==> src/rtl/fht_frame_sched.sv <==
// -----------------------------------------------------------------------------
// fht_frame_sched
//
// Frame scheduler wrapped around the FHT core. It collects one frame of
// N = 4*2^A_BIT samples from an input valid/ready stream into the four data
// RAM banks. It then hands the banks to fht_control with a single-cycle start
// pulse and waits for the core to finish. Finally it streams the transformed
// frame back out of the banks as a valid/ready stream. The scheduler owns the
// bank-port mux select (oMEM_OWN), so the loader/unloader and the FHT datapath
// never drive the banks in the same cycle.
//
// Ports:
//   iCLK, iRESET                 clock, asynchronous active-low reset
//   iDATA/iVALID/oREADY          input sample stream
//   oDATA/oVALID/oLAST/iREADY    output sample stream, oLAST on sample N-1
//   oBANK_SEL/ADDR/WE/WDATA      bank port driven while oMEM_OWN = 0
//   iBANK_RDATA                  selected bank read data, 1-cycle latency
//   oMEM_OWN                     0: banks to scheduler, 1: banks to FHT core
//   oFHT_START, iFHT_RDY         start pulse to / idle flag from fht_control
//
// Build option:
//   FHT_SCHED_BITREV_EN  when defined, input samples arrive in natural order
//                        and are stored bit-reversed. When undefined, the
//                        source already supplies bit-reversed order.
// -----------------------------------------------------------------------------
`ifndef A_BIT
`define A_BIT 3
`endif

module fht_frame_sched #(
   parameter int A_BIT = `A_BIT,
   parameter int D_BIT = 16
) (
   input  logic             iCLK,
   input  logic             iRESET,
   input  logic [D_BIT-1:0] iDATA,
   input  logic             iVALID,
   output logic             oREADY,
   output logic [D_BIT-1:0] oDATA,
   output logic             oVALID,
   output logic             oLAST,
   input  logic             iREADY,
   output logic [1:0]       oBANK_SEL,
   output logic [A_BIT-1:0] oBANK_ADDR,
   output logic             oBANK_WE,
   output logic [D_BIT-1:0] oBANK_WDATA,
   input  logic [D_BIT-1:0] iBANK_RDATA,
   output logic             oMEM_OWN,
   output logic             oFHT_START,
   input  logic             iFHT_RDY
);

   localparam int IW = A_BIT + 2;                    // frame index width
   localparam logic [IW-1:0] IDX_LAST = '1;          // index N-1

   typedef enum logic [2:0] {
      S_LOAD,
      S_KICK,
      S_WAIT_BUSY,
      S_WAIT_DONE,
      S_UNLOAD
   } state_t;

   state_t           state_q, state_d;
   logic [IW-1:0]    k_q, k_d;          // load index
   logic [IW:0]      r_q, r_d;          // unload read index, runs to N
   logic [IW-1:0]    o_q, o_d;          // unload output index
   logic             inflight_q;        // read issued last cycle, data on iBANK_RDATA now
   logic [1:0]       cnt_q, cnt_d;      // entries stored in the skid FIFO
   logic             wr_ptr_q, rd_ptr_q;
   logic [D_BIT-1:0] fifo_q [2];
   logic [1:0]       sel_q;             // last bank select issued
   logic [A_BIT-1:0] addr_q;            // last bank address issued

   logic             wr_en, rd_en;
   logic [IW-1:0]    idx;
   logic [IW-1:0]    load_idx;
   logic             out_valid, pop, store, unstore, last_pop;
   logic [D_BIT-1:0] fifo_head;

`ifdef FHT_SCHED_BITREV_EN
   function automatic logic [IW-1:0] bitrev(input logic [IW-1:0] v);
      logic [IW-1:0] r;
      for (int b = 0; b < IW; b++) r[b] = v[IW-1-b];
      return r;
   endfunction

   assign load_idx = bitrev(k_q);
`else
   assign load_idx = k_q;
`endif

   // ---------------------------------------------------------------------------
   // Output skid FIFO. The word on iBANK_RDATA (inflight_q) is presented
   // directly when the FIFO is empty. This gives one-cycle read-to-valid
   // latency. A word that is not consumed in its cycle is stored. Stored
   // entries are always older than the in-flight word, so order is kept.
   // ---------------------------------------------------------------------------
   always_comb begin
      out_valid = (state_q == S_UNLOAD) && (inflight_q || (cnt_q != 2'd0));
      fifo_head = (cnt_q != 2'd0) ? fifo_q[rd_ptr_q] : iBANK_RDATA;
      pop       = out_valid && iREADY;
      store     = inflight_q && !(pop && (cnt_q == 2'd0));
      unstore   = pop && (cnt_q != 2'd0);
      last_pop  = pop && (o_q == IDX_LAST);
      cnt_d     = cnt_q;
      if (store && !unstore) cnt_d = cnt_q + 2'd1;
      if (!store && unstore) cnt_d = cnt_q - 2'd1;
   end

   // ---------------------------------------------------------------------------
   // Next-state, counters and strobes
   // ---------------------------------------------------------------------------
   always_comb begin
      state_d    = state_q;
      k_d        = k_q;
      r_d        = r_q;
      o_d        = o_q;
      oREADY     = 1'b0;
      oMEM_OWN   = 1'b0;
      oFHT_START = 1'b0;
      wr_en      = 1'b0;
      rd_en      = 1'b0;
      idx        = '0;
      case (state_q)
         S_LOAD: begin
            oREADY = 1'b1;
            if (iVALID) begin
               wr_en = 1'b1;
               idx   = load_idx;
               if (k_q == IDX_LAST) begin
                  state_d = S_KICK;
                  k_d     = '0;
               end else begin
                  k_d = k_q + IW'(1);
               end
            end
         end
         S_KICK: begin
            oMEM_OWN   = 1'b1;
            oFHT_START = 1'b1;
            state_d    = S_WAIT_BUSY;
         end
         S_WAIT_BUSY: begin
            // Wait for the core to acknowledge the start. Without this step,
            // the idle flag seen before the core reacts would be taken as done.
            oMEM_OWN = 1'b1;
            if (!iFHT_RDY) state_d = S_WAIT_DONE;
         end
         S_WAIT_DONE: begin
            oMEM_OWN = 1'b1;
            if (iFHT_RDY) begin
               state_d = S_UNLOAD;
               r_d     = '0;
               o_d     = '0;
            end
         end
         S_UNLOAD: begin
            // Issue a read only while the FIFO can still accept it.
            if ((({1'b0, inflight_q} + cnt_q) < 2'd2) && !r_q[IW]) begin
               rd_en = 1'b1;
               idx   = r_q[IW-1:0];
               r_d   = r_q + (IW+1)'(1);
            end
            if (pop) begin
               if (last_pop) begin
                  state_d = S_LOAD;
                  r_d     = '0;
                  o_d     = '0;
               end else begin
                  o_d = o_q + IW'(1);
               end
            end
         end
         default: state_d = S_LOAD;
      endcase
   end

   // ---------------------------------------------------------------------------
   // State and control registers
   // ---------------------------------------------------------------------------
   // NOTE: sequential state uses non-blocking assignments only, so every
   // register samples the pre-edge values of the others.
   always_ff @(posedge iCLK or negedge iRESET) begin
      if (!iRESET) begin
         state_q    <= S_LOAD;
         k_q        <= '0;
         r_q        <= '0;
         o_q        <= '0;
         inflight_q <= 1'b0;
         cnt_q      <= 2'd0;
         wr_ptr_q   <= 1'b0;
         rd_ptr_q   <= 1'b0;
         sel_q      <= 2'd0;
         addr_q     <= '0;
      end else begin
         state_q    <= state_d;
         k_q        <= k_d;
         r_q        <= r_d;
         o_q        <= o_d;
         inflight_q <= rd_en;
         if (last_pop) begin
            cnt_q    <= 2'd0;
            wr_ptr_q <= 1'b0;
            rd_ptr_q <= 1'b0;
         end else begin
            cnt_q <= cnt_d;
            if (store)   wr_ptr_q <= wr_ptr_q + 1'b1;
            if (unstore) rd_ptr_q <= rd_ptr_q + 1'b1;
         end
         if (wr_en || rd_en) begin
            sel_q  <= idx[1:0];
            addr_q <= idx[IW-1:2];
         end
      end
   end

   // NOTE: FIFO storage has no reset. Emptiness is tracked entirely by
   // cnt_q and the pointers, and oDATA is gated while oVALID is low.
   always_ff @(posedge iCLK) begin
      if (store) fifo_q[wr_ptr_q] <= iBANK_RDATA;
   end

   // ---------------------------------------------------------------------------
   // Outputs
   // ---------------------------------------------------------------------------
   // Bank address follows the access issued this cycle. It holds the last
   // issued value when the bank is idle.
   assign oBANK_SEL   = (wr_en || rd_en) ? idx[1:0]    : sel_q;
   assign oBANK_ADDR  = (wr_en || rd_en) ? idx[IW-1:2] : addr_q;
   assign oBANK_WE    = wr_en;
   assign oBANK_WDATA = wr_en ? iDATA : '0;
   assign oVALID      = out_valid;
   assign oDATA       = out_valid ? fifo_head : '0;
   assign oLAST       = out_valid && (o_q == IDX_LAST);

endmodule

==> config.mk <==
export PLATFORM = ihp-sg13g2
export DESIGN_NAME = fht_frame_sched
export DESIGN_NICKNAME = d
export VERILOG_FILES = /design/src/rtl/fht_frame_sched.sv
export SDC_FILE = /design/constraint.sdc
export NUM_CORES = 1
export LEC_CHECK = 0
export BUFFER_PORTS_ARGS = -buffer_cell sg13g2_buf_2
export CELL_PAD_IN_SITES_DETAIL_PLACEMENT = 1
export CELL_PAD_IN_SITES_GLOBAL_PLACEMENT = 2
export CORE_UTILIZATION = 39
export CTS_CLUSTER_DIAMETER = 120
export DETAILED_ROUTE_END_ITERATION = 12
export PLACE_DENSITY_LB_ADDON = 0.1
export SKIP_LAST_GASP = 1
export SLEW_MARGIN = 25
export SYNTH_ARGS = -nofsm -noshare
export SYNTH_HDL_FRONTEND = slang
export SYNTH_SLANG_ARGS = --single-unit
==> constraint.sdc <==
create_clock -name iCLK -period 2.95 [get_ports iCLK]
set_input_delay 0.4425 -clock iCLK [delete_from_list [all_inputs] [get_ports iCLK]]
set_output_delay 0.4425 -clock iCLK [all_outputs]
set_load 0.02 [all_outputs]
# Word level (Yosys, flattened, before mapping)
# Memories as Yosys holds them, arrays and structs flattened.
# Cells that the tools add are included.
[word_totals] register_bits=29 ramBits=32 input_bits=37 out_inout_bits=43 word_cells=101 mem_count=1
[memory_table] memory="fifo_q" words=2 word_bits=16 rd=1 rd_ports_with_merged_regs=0 write_ports=1 line_no="71" text="logic [D_BIT-1:0] fifo_q [2];"
[classes] addsub=8 magnitude_cmp=1 n_eq_ne=12 muxes=41 reduce_logical=28
[ops] operator="$mux 16" count=3
[ops] operator="$mux 5" count=6
[ops] operator="$mux 6" count=4
[ops] operator="$mux 3" count=7
[ops] operator="$pmux 5 s2" count=2
[ops] operator="$pmux 3 s5" count=1
[ops] operator="$mux 1" count=13
[ops] operator="$ne 2x2->1 const B" count=6
[ops] operator="$pmux 6 s2" count=1
[ops] operator="$add 5x1->5 const B" count=2
[ops] operator="$eq 5x5->1 const B" count=2
[ops] operator="$logic_and 1x1->1" count=10
[ops] operator="$mux 2" count=4
[ops] operator="$reduce_bool 2->1" count=4
[ops] operator="$add 6x1->6 const B" count=1
[ops] operator="$eq 3x2->1 const B" count=2
[ops] operator="$reduce_and 6->1" count=1
[ops] operator="$logic_not 1->1" count=4
[ops] operator="$reduce_and 2->1" count=2
[ops] operator="$eq 3x1->1 const B" count=1
[ops] operator="$eq 3x3->1 const B" count=1
[ops] operator="$logic_not 3->1" count=1
[ops] operator="$reduce_and 3->1" count=1
[ops] operator="$reduce_bool 3->1" count=1
[ops] operator="8 further kinds" count=10

# Depth between registers and ports, before layout
# Gate-level depths: netlist (run 1).
[logic_depth] depth_word=11 depth_mapped=8 mapped_depth_nobuf=5

# Least setup slack after synthesis (run 1)
# OpenSTA, ideal clock, no wires.
[synth_path] path_type="reg-to-output" from="register state_q[2]" to="output port oBANK_WDATA[10]" arrival_ns=1.158 required_time_ns=2.508 slack_ns=1.349 stages_incl_launch_ff=6 path_buffers=2 cell_sequence="dfrbpq_1 nor3_1 and2_1 buf_1 buf_1 and2_1"
[synth_between] elab_chain_len=3
[synth_lines] item="start, declared" line_no="64" text="state_t state_q, state_d;"
[synth_lines] item="start signal, assigned" line_no="197" text="state_q <= state_d;"
[synth_lines] item="$logic_not 3->1" line_no="125" text="case (state_q)"
[synth_lines] item="$mux 1" line_no="125"
[synth_lines] item="via oBANK_WE" line_no="45" text="output logic oBANK_WE,"
[synth_lines] item="$mux 16" line_no="232" text="assign oBANK_WDATA = wr_en ? iDATA : '0;"
[synth_lines] item="end, declared" line_no="46" text="output logic [D_BIT-1:0] oBANK_WDATA,"
# The timed path passes the listed nets, and every way through them passes these cells.

# Worst setup path in the final report (run 1)
[layout_path] from="register state_q[2]" to="output port oBANK_SEL[0]"
[layout_between] elab_chain_len=4 word_cells_on_any_way=7 classes_between="eq/ne (1); mux (4); reduce/logical (2)"
[layout_lines] item="$eq 3x3->1 or $logic_not 3->1 (tied branches)" line_no="125"
[layout_lines] item="$mux 1" line_no="125"
[layout_lines] item="$logic_or 1x1->1" line_no="229" text="assign oBANK_SEL = (wr_en || rd_en) ? idx[1:0] : sel_q;"
[layout_lines] item="$mux 2 (*)"
[layout_lines] item="end, declared" line_no="43" text="output logic [1:0] oBANK_SEL,"
# Mark *: on every way between the ends. The rest lies on a longest branch, timed or not.

==> results of run 1 <==
## metal layers
metal	GRT usage, %	vias up
Metal1	-	1386
Metal2	17.3	1154
Metal3	9.72	12
Metal4	0	0
Metal5	0	-
## cell type report
class / instances / area, um2 / share of cell area (%)
clock inverters: 3 / 16.3 / 0.229
inverters: 8 / 43.5 / 0.612
multi-input cells: 231 / 2560 / 36.0
repair buffers: 102 / 884 / 12.4
flip-flops and latches: 61 / 2990 / 42.0
tie cells: 32 / 232 / 3.26
clock buffers: 17 / 392 / 5.51
## per-stage QoR
step | cell area, um2 | hold WS [ns]
2_1_floorplan | 6140 | 0.265
3_5_place_dp | 6710 | 0.281
3_3_place_gp | 6710 | 0.276
4_1_cts | 7120 | 0.290
5_1_grt | 7120 | 0.287
6_report | 7120 | 0.284
## worst max-delay path, cell delays in order, from the launching register on
cell	delay (ns)
dfrbpq_1	0.24
nor3_1	0.19
and2_1	0.20
buf_1	0.21
a21oi_1	0.17
nand2_1	0.09
nand3_1	0.09
buf_2	0.12
## placed cells by master (no fill, tap or decap), types with 6 or more instances in the layout
cell type / netlist / routed
buf_1: 11 / 23
o21ai_1: 14 / 14
buf_8: 5 / 16
buf_2: 3 / 79
nand2_1: 54 / 54
a21oi_1: 25 / 25
and2_1: 23 / 23
a22oi_1: 7 / 7
dfrbpq_1: 61 / 61
tiehi: 1 / 32
xnor2_1: 6 / 6
nand3_1: 7 / 7
inv_1: 8 / 11
nor2_1: 12 / 12
mux2_1: 49 / 49
## worst max-delay path by stage
stage	from	to	slack [ns]
2_1_floorplan	state_q[2]	oBANK_WDATA[10]	1.35
3_3_place_gp	iREADY	fifo_q[0][0]	1.09
3_5_place_dp	iREADY	fifo_q[0][0]	1.07
4_1_cts	state_q[2]	oBANK_SEL[0]	0.80
5_1_grt	state_q[2]	oBANK_SEL[0]	0.65
6_report	state_q[2]	oBANK_SEL[0]	0.86
## power by group
part	internal [uW]	switching, uW	total (uW)
registers	1620	145	1770
clock network	410	234	645
logic	579	626	1210
## cell families after synthesis
logic type                after synthesis
and+or+nand+nor                       122
muxes                                  49
xor gates and xnor gates                8
buffers and inverters                  29
DFF                                    61
other                                   1
AOI/OAI and AO/OA                      52
## registers in the layout, indices dropped and copies added, names as in the netlist
| register | count |
|---|---|
| k_q | 5 |
| addr_q | 3 |
| rd_ptr_q | 1 |
| state_q | 3 |
| o_q | 5 |
| r_q | 6 |
| inflight_q | 1 |
| wr_ptr_q | 1 |
| sel_q | 2 |
| fifo_q | 32 |
| cnt_q | 2 |
==> metrics.yaml, run 1 <==
worstReg2RegEnd: "fifo_q[0][13]"
synth_top_cell_by_area: "dfrbpq_1"
slew-limit-headroom_pct: 82.6
grt_pass1_vias: 2794
synth_commonest_cells: "61 x dfrbpq_1, 54 x nand2_1, 49 x mux2_1, 25 x a21oi_1, 23 x and2_1"
endpoint_kind: "primary output"
start_util_pct: 39.8
routed-wl-metal4_um: 54
crit_arrival_ns: 1.65
grt_max_degree: 17
rows: 32
hold_class: "flop to flop"
ys_warn_count: 1
clk_pin_slew_ns: 0.03
status: "finished, violations left"
synth_mux_area_share_pct: 15.0
die_h_um: 158
dp_slack_ns: 1.07
synth_flop_cell: "dfrbpq_1"
synth_area_um2: 5910
cts_setup_buffers: 0
grt_pass1_wl_um: 18300
setup_slack_ns: 0.856
wl_per_cell_um: 25.7
drtPass1Iterations: 4
dr_total_vias: 2552
htreeDepth: 4
rsz0062_at_grt: "false"
worst_setup_path_start_kind: "flop"
criticalPathCategory: "flop to primary output"
crit_required_ns: 2.51
grt_util_all_layers_pct: 6.54
hold_buffers: 0
insertion_delay_ns: 0.33
synth-compound-area-share_pct: 8.62
cp_max_fo: 8
yosys_register_bits: 61
synth_cell_types: 32
setup_viol: 0
die_w_um: 158
antenna_found_initial: 0
synth_comb_area_leader: "simple AND/OR/NAND/NOR gates"
hold_viol: 0
syn_to_final_growth_pct: 20.3
hold_depth: 1
finalCriticalPeriod_ns: 2.09
yosys-top-cells-area: "dfrbpq_1 51%, mux2_1 15%, nand2_1 6.6%"
worst_pin_slew_ns: 0.436
boundaryPins: 80
drtAntennaViolNets: 0
cts_made_buffers: 17
whs_endpoint: "k_q[0]"
fp.dieArea_um2: 25000
ir_drop_mv: 5.20
r2r_cells: 7
reg2reg_slack_ns: 1.16
synthSimpleGateAreaFrac_pct: 17.7
nWellTaps: 0
avgSynthCellArea_um2: 18.4
final.setup.tns_ns: 0
drv_fanout: 1
finClkSkew_ns: 0.00313
drt_iter0_drc: 113
power.density_nw_per_um2: 509
p_total_uw: 3620
metal2Wirelength_um: 6840
viasPerCell: 5.62
core_um2: 14900
num_antenna_cells: 0
synth_xor_area_share_pct: 1.96
ctsResizeCount: 0
worstReg2RegStart: "cnt_q[1]"
p_leak_uw: 0.486
dp_hpwl_um: 9220
drv_slew: 0
n_fill_cell: 1007
routed_wl_um: 11700
port_buffers: 79
drc_errors: 0
metal3_length_um: 4760
cts_tree: "done"
clock-sinks: 61
stdcell_count: 454
fmax_mhz: 477
violations: "max-fanout violations"
layout-drive-gt1-share_pct: 21.8
yosysSeqAreaShare_pct: 50.5
synth_cells: 322
worstHoldStart: "k_q[0]"
maxCapViolations: 0
gr-total-overflow: 0
utilization_pct: 47.9
dp.cells: 434
gp_congestion: 0.501
yosysTopAreaCellShare_pct: 50.5
clockBufferDepth: 2
period_share_pct: 71.0
clock-root-buffer: "buf_4"
highest_layer: "Metal4"
nets: 490
yosysMostFrequentCell: "dfrbpq_1"
(Power assumes the default switching activity.)
==> inputs of run 2 (changes only) <==
--- a/config.mk
+++ b/config.mk
@@ -8,7 +8,7 @@
 export BUFFER_PORTS_ARGS = -buffer_cell sg13g2_buf_2
 export CELL_PAD_IN_SITES_DETAIL_PLACEMENT = 1
 export CELL_PAD_IN_SITES_GLOBAL_PLACEMENT = 2
-export CORE_UTILIZATION = 39
+export CORE_UTILIZATION = 37
 export CTS_CLUSTER_DIAMETER = 120
 export DETAILED_ROUTE_END_ITERATION = 12
 export PLACE_DENSITY_LB_ADDON = 0.1
==> constraint.sdc (replaced) <==
create_clock -name iCLK -period 2 [get_ports iCLK]
set_input_delay 0.3 -clock iCLK [delete_from_list [all_inputs] [get_ports iCLK]]
set_output_delay 0.3 -clock iCLK [all_outputs]
set_load 0.02 [all_outputs]
==> metrics.yaml, run 2 (same netlist as run 1, synthesis figures left out) <==
drv_fanout: 1
dpl_cell_area_um2: 6730
maxCapViolations: 0
htreeDepth: 4
setup_slack_ns: 0.194
final.setup.tns_ns: 0
r2r_cells: 6
top_regs: "fifo_q x32, r_q x6"
power.density_nw_per_um2: 748
cts_tree: "done"
crit_arrival_ns: 1.51
rsz0062_at_grt: "false"
nets: 492
worst_pin_slew_ns: 0.423
antenna_found_initial: 0
hold_buffers: 0
wl_per_cell_um: 25.9
clock-sinks: 61
grt_util_all_layers_pct: 6.38
grt_max_degree: 17
hold_viol: 0
regArea_um2: 2990
die_h_um: 161
pwr-share-clk_pct: 17.8
slew-limit-headroom_pct: 83.1
endpoint: "oBANK_WDATA[11]"
largest-register: "fifo_q"
core_um2: 15700
routed_wl_um: 11800
syn_to_final_growth_pct: 20.7
cp_max_fo: 8
largest_reg_flops: 32
drtPass1Iterations: 4
viasPerCell: 5.65
seqPwrFrac_pct: 48.7
port_buffers: 79
rows: 33
sw_frac_of_total_pct: 27.7
period_share_pct: 90.3
gp_congestion: 0.477
ir_drop_mv: 8.92
endpoint_kind: "primary output"
nWellTaps: 0
drtAntennaViolNets: 0
finalCriticalPeriod_ns: 1.81
status: "finished, violations left"
p_leak_uw: 0.530
grt_pass1_vias: 2872
fmax_mhz: 554
fp.dieArea_um2: 26100
finClkSkew_ns: 0.00859
insertion_delay_ns: 0.33
hold_class: "input port to flop"
layout-drive-gt1-share_pct: 22.6
worstReg2RegStart: "state_q[1]"
cts_made_buffers: 17
setup_viol: 0
clk_pin_slew_ns: 0.03
cp-startpoint: "state_q[2]"
worstReg2RegEnd: "fifo_q[1][6]"
multi_input_area_um2: 2560
layout_commonest_cell: "buf_2"
cts_setup_buffers: 0
violations: "max-fanout violations"
dp.cells: 436
clockBufferDepth: 2
power_frac_comb_pct: 33.5
p_int_uw: 3860
reg2reg_slack_ns: 0.53
criticalPathCategory: "flop to primary output"
num_antenna_cells: 0
grt_pass1_wl_um: 18700
drc_errors: 0
dp_hpwl_um: 9310
boundaryPins: 80
stdcell_count: 456
worst_setup_path_start_kind: "flop"
dp_slack_ns: 0.466
clock-root-buffer: "buf_4"
die_w_um: 161
final_cell_area_um2: 7140
n_fill_cell: 1091
ctsResizeCount: 0
start_util_pct: 37.7
drt_iter0_drc: 90
power.switching_uw: 1480
crit_required_ns: 1.70
gr-total-overflow: 0
drv_slew: 0
dr_total_vias: 2578
layout_common_cells: "82 x buf_2, 61 x dfrbpq_1, 53 x nand2_1, 49 x mux2_1, 32 x tiehi"
run 2: cell count changes in the layout (fill, tap and decap cells not counted):
| cell | before | now |
|---|---|---|
| nand2_1 | 54 | 53 |
| nand2_2 | 0 | 1 |
| buf_2 | 79 | 82 |
| buf_1 | 23 | 22 |
run 2: layout make-up:
class | instances | area share, %
timing repair buffer | 104 | 12.7
clock buffer | 17 | 5.49
inverter | 8 | 0.610
clock inverter | 3 | 0.229
sequential | 61 | 41.9
tie | 32 | 3.25
multi-input combinational | 231 | 35.9
run 2: per-stage QoR:
step                      hold slack [ns]  util, %  power [uW]
after floorplan                     0.265        -        3990
after global placement              0.276     42.9        4410
after detailed placement            0.283     42.9        4440
after CTS                           0.164     45.5        5410
after global routing                0.140     45.5        5690
final                               0.177     45.5        5340
run 2: worst min-delay path by stage:
| stage | startpoint | to | slack (ns) | cells after the start |
|---|---|---|---|---|
| after floorplan | k_q[0] | k_q[0] | 0.26 | 1 |
| after global placement | k_q[0] | k_q[0] | 0.28 | 1 |
| after detailed placement | k_q[0] | k_q[0] | 0.28 | 1 |
| after CTS | iBANK_RDATA[3] | fifo_q[0][3] | 0.16 | 2 |
| after global routing | iBANK_RDATA[3] | fifo_q[1][3] | 0.14 | 2 |
| final | iBANK_RDATA[3] | fifo_q[0][3] | 0.18 | 2 |
run 2: metal layers:
layer | track usage [%] | wire, um | vias to the layer above
Metal1 | - | - | 1389
Metal2 | 17.3 | 7090 | 1157
Metal3 | 9.17 | 4600 | 25
Metal4 | 0.0523 | 88 | 7
Metal5 | 0 | 14 | -
run 2: critical path, stage by stage, from the launching register on:
cell	delay, ns
dfrbpq_1	0.23
nor3_1	0.18
and2_1	0.22
buf_1	0.16
buf_1	0.16
and2_1	0.12
buf_2	0.10
run 2: power groups by stage:
stage | clock [uW] | sequential (uW) | combinational [uW]
2_1_floorplan | 0 | 2550 | 1430
3_3_place_gp | 0 | 2620 | 1800
3_5_place_dp | 0 | 2620 | 1820
4_1_cts | 974 | 2610 | 1830
5_1_grt | 1030 | 2660 | 2000
6_report | 951 | 2600 | 1790
==> inputs of run 3 (changes only) <==
--- a/config.mk
+++ b/config.mk
@@ -11,7 +11,7 @@
 export CORE_UTILIZATION = 37
 export CTS_CLUSTER_DIAMETER = 120
 export DETAILED_ROUTE_END_ITERATION = 12
-export PLACE_DENSITY_LB_ADDON = 0.1
+export PLACE_DENSITY = 0.8
 export SKIP_LAST_GASP = 1
 export SLEW_MARGIN = 25
 export SYNTH_ARGS = -nofsm -noshare
==> metrics.yaml, run 3 (same netlist as run 1, synthesis figures left out) <==
cp_max_fo: 8
r2r_cells: 6
htreeDepth: 4
insertion_delay_ns: 0.33
gp_congestion: 0.492
viasPerCell: 5.67
worst_pin_slew_ns: 0.422
regArea_um2: 2990
nWellTaps: 0
crit_arrival_ns: 1.49
slew-limit-headroom_pct: 83.2
drc_errors: 0
whs_ns: 0.178
ir_drop_mv: 21.9
stdcell_count: 454
die_h_um: 161
largest_reg_flops: 32
dp_hpwl_um: 9230
crit_path_top_delay_cell: "dfrbpq_1"
fp.dieArea_um2: 26100
grt_pass1_wl_um: 18900
die_w_um: 161
final.setup.tns_ns: 0
dpl_cell_area_um2: 6720
drtAntennaViolNets: 0
multi_input_area_um2: 2560
drtPass1Iterations: 4
clk_pin_slew_ns: 0.03
metal2Wirelength_um: 6750
final_cell_area_um2: 7130
status: "finished, violations left"
power.density_nw_per_um2: 750
largest-register: "fifo_q"
hold_class: "input port to flop"
finalCriticalPeriod_ns: 1.79
crit_path_frequent_cell: "and2_1"
p_leak_uw: 0.529
worstPathCellList: "nor3_1, and2_1, buf_4, buf_1, and2_1, buf_2"
crit_required_ns: 1.70
clockBufferDepth: 2
layout_common_cells: "79 x buf_2, 61 x dfrbpq_1, 53 x nand2_1, 49 x mux2_1, 32 x tiehi"
boundaryPins: 80
period_share_pct: 89.4
drv_fanout: 1
layout_commonest_cell: "buf_2"
routed-wl-metal4_um: 97
cts_made_buffers: 17
dr_total_vias: 2576
drt_iter0_drc: 109
hold_viol: 0
gr-total-overflow: 0
drv_slew: 0
fmax_mhz: 559
core_um2: 15700
hold_depth: 2
setup_viol: 0
rsz0062_at_grt: "false"
grt_util_all_layers_pct: 6.38
clock-sinks: 61
metal3_length_um: 4980
start_util_pct: 37.7
syn_to_final_growth_pct: 20.5
nets: 490
endpoint_kind: "primary output"
worst_setup_path_start_kind: "flop"
criticalPathCategory: "flop to primary output"
wl_per_cell_um: 26.1
layout-drive-gt1-share_pct: 22.2
top_regs: "fifo_q x32, r_q x6"
port_buffers: 79
critPathMaxStageDelay_ns: 0.23
cts_tree: "done"
violations: "max-fanout violations"
maxCapViolations: 0
grt_max_degree: 17
num_antenna_cells: 0
rows: 33
dp.cells: 434
antenna_found_initial: 0
cts_setup_buffers: 0
routed_wl_um: 11800
finClkSkew_ns: 0.00299
grt_pass1_vias: 2861
utilization_pct: 45.4
n_fill_cell: 1114
clock-root-buffer: "buf_4"
run 3: metal layers:
metal | share of wire, % | up-vias | GRT usage (%)
Metal1 | - | 1383 | -
Metal2 | 57 | 1177 | 16.9
Metal3 | 42 | 16 | 9.45
Metal4 | 0.82 | 0 | 0
Metal5 | 0 | - | 0
run 3: cell type report:
| cell class | instances | area share, % |
|---|---|---|
| repair buffers | 102 | 12.5 |
| inverters | 8 | 0.611 |
| tie cells | 32 | 3.26 |
| flip-flops and latches | 61 | 41.9 |
| clock buffers | 17 | 5.50 |
| multi-input cells | 231 | 36.0 |
| clock inverters | 3 | 0.229 |
run 3: what timing repair did:
item / CTS / global route
setup endpoints to repair: 0 / 11
hold buffers: 0 / 0
resized for setup: 0 / 1
run 3: report_power, final:
group	switching (uW)	internal, uW	total [uW]
logic	910	857	1770
clock network	348	606	955
registers	227	2400	2620
total	1490	3860	5340
run 3: metrics by stage:
stage                     setup slack (ns)  total power [uW]
after floorplan                      0.542              3990
after global placement               0.530              4380
after detailed placement             0.470              4430
after CTS                            0.106              5410
after global routing                0.0240              5680
final                                0.211              5340
run 3: worst paths after layout:
check	start	endpoint	slack, ns
setup / recovery	state_q[2]	oBANK_WDATA[9]	0.21
hold reg to reg	k_q[0]	k_q[0]	0.29
max in group asynchronous	iRESET	rd_ptr_q	1.48
hold / removal	iBANK_RDATA[1]	fifo_q[0][1]	0.18
min in group asynchronous	iRESET	o_q[1]	0.21
setup reg to reg	state_q[1]	fifo_q[1][13]	0.52
run 3: critical path, delay by kind of cell (launching register included):
family | cells | cell delay [ns]
buf+inv | 3 | 0.41
flops | 1 | 0.23
simple gates | 3 | 0.51
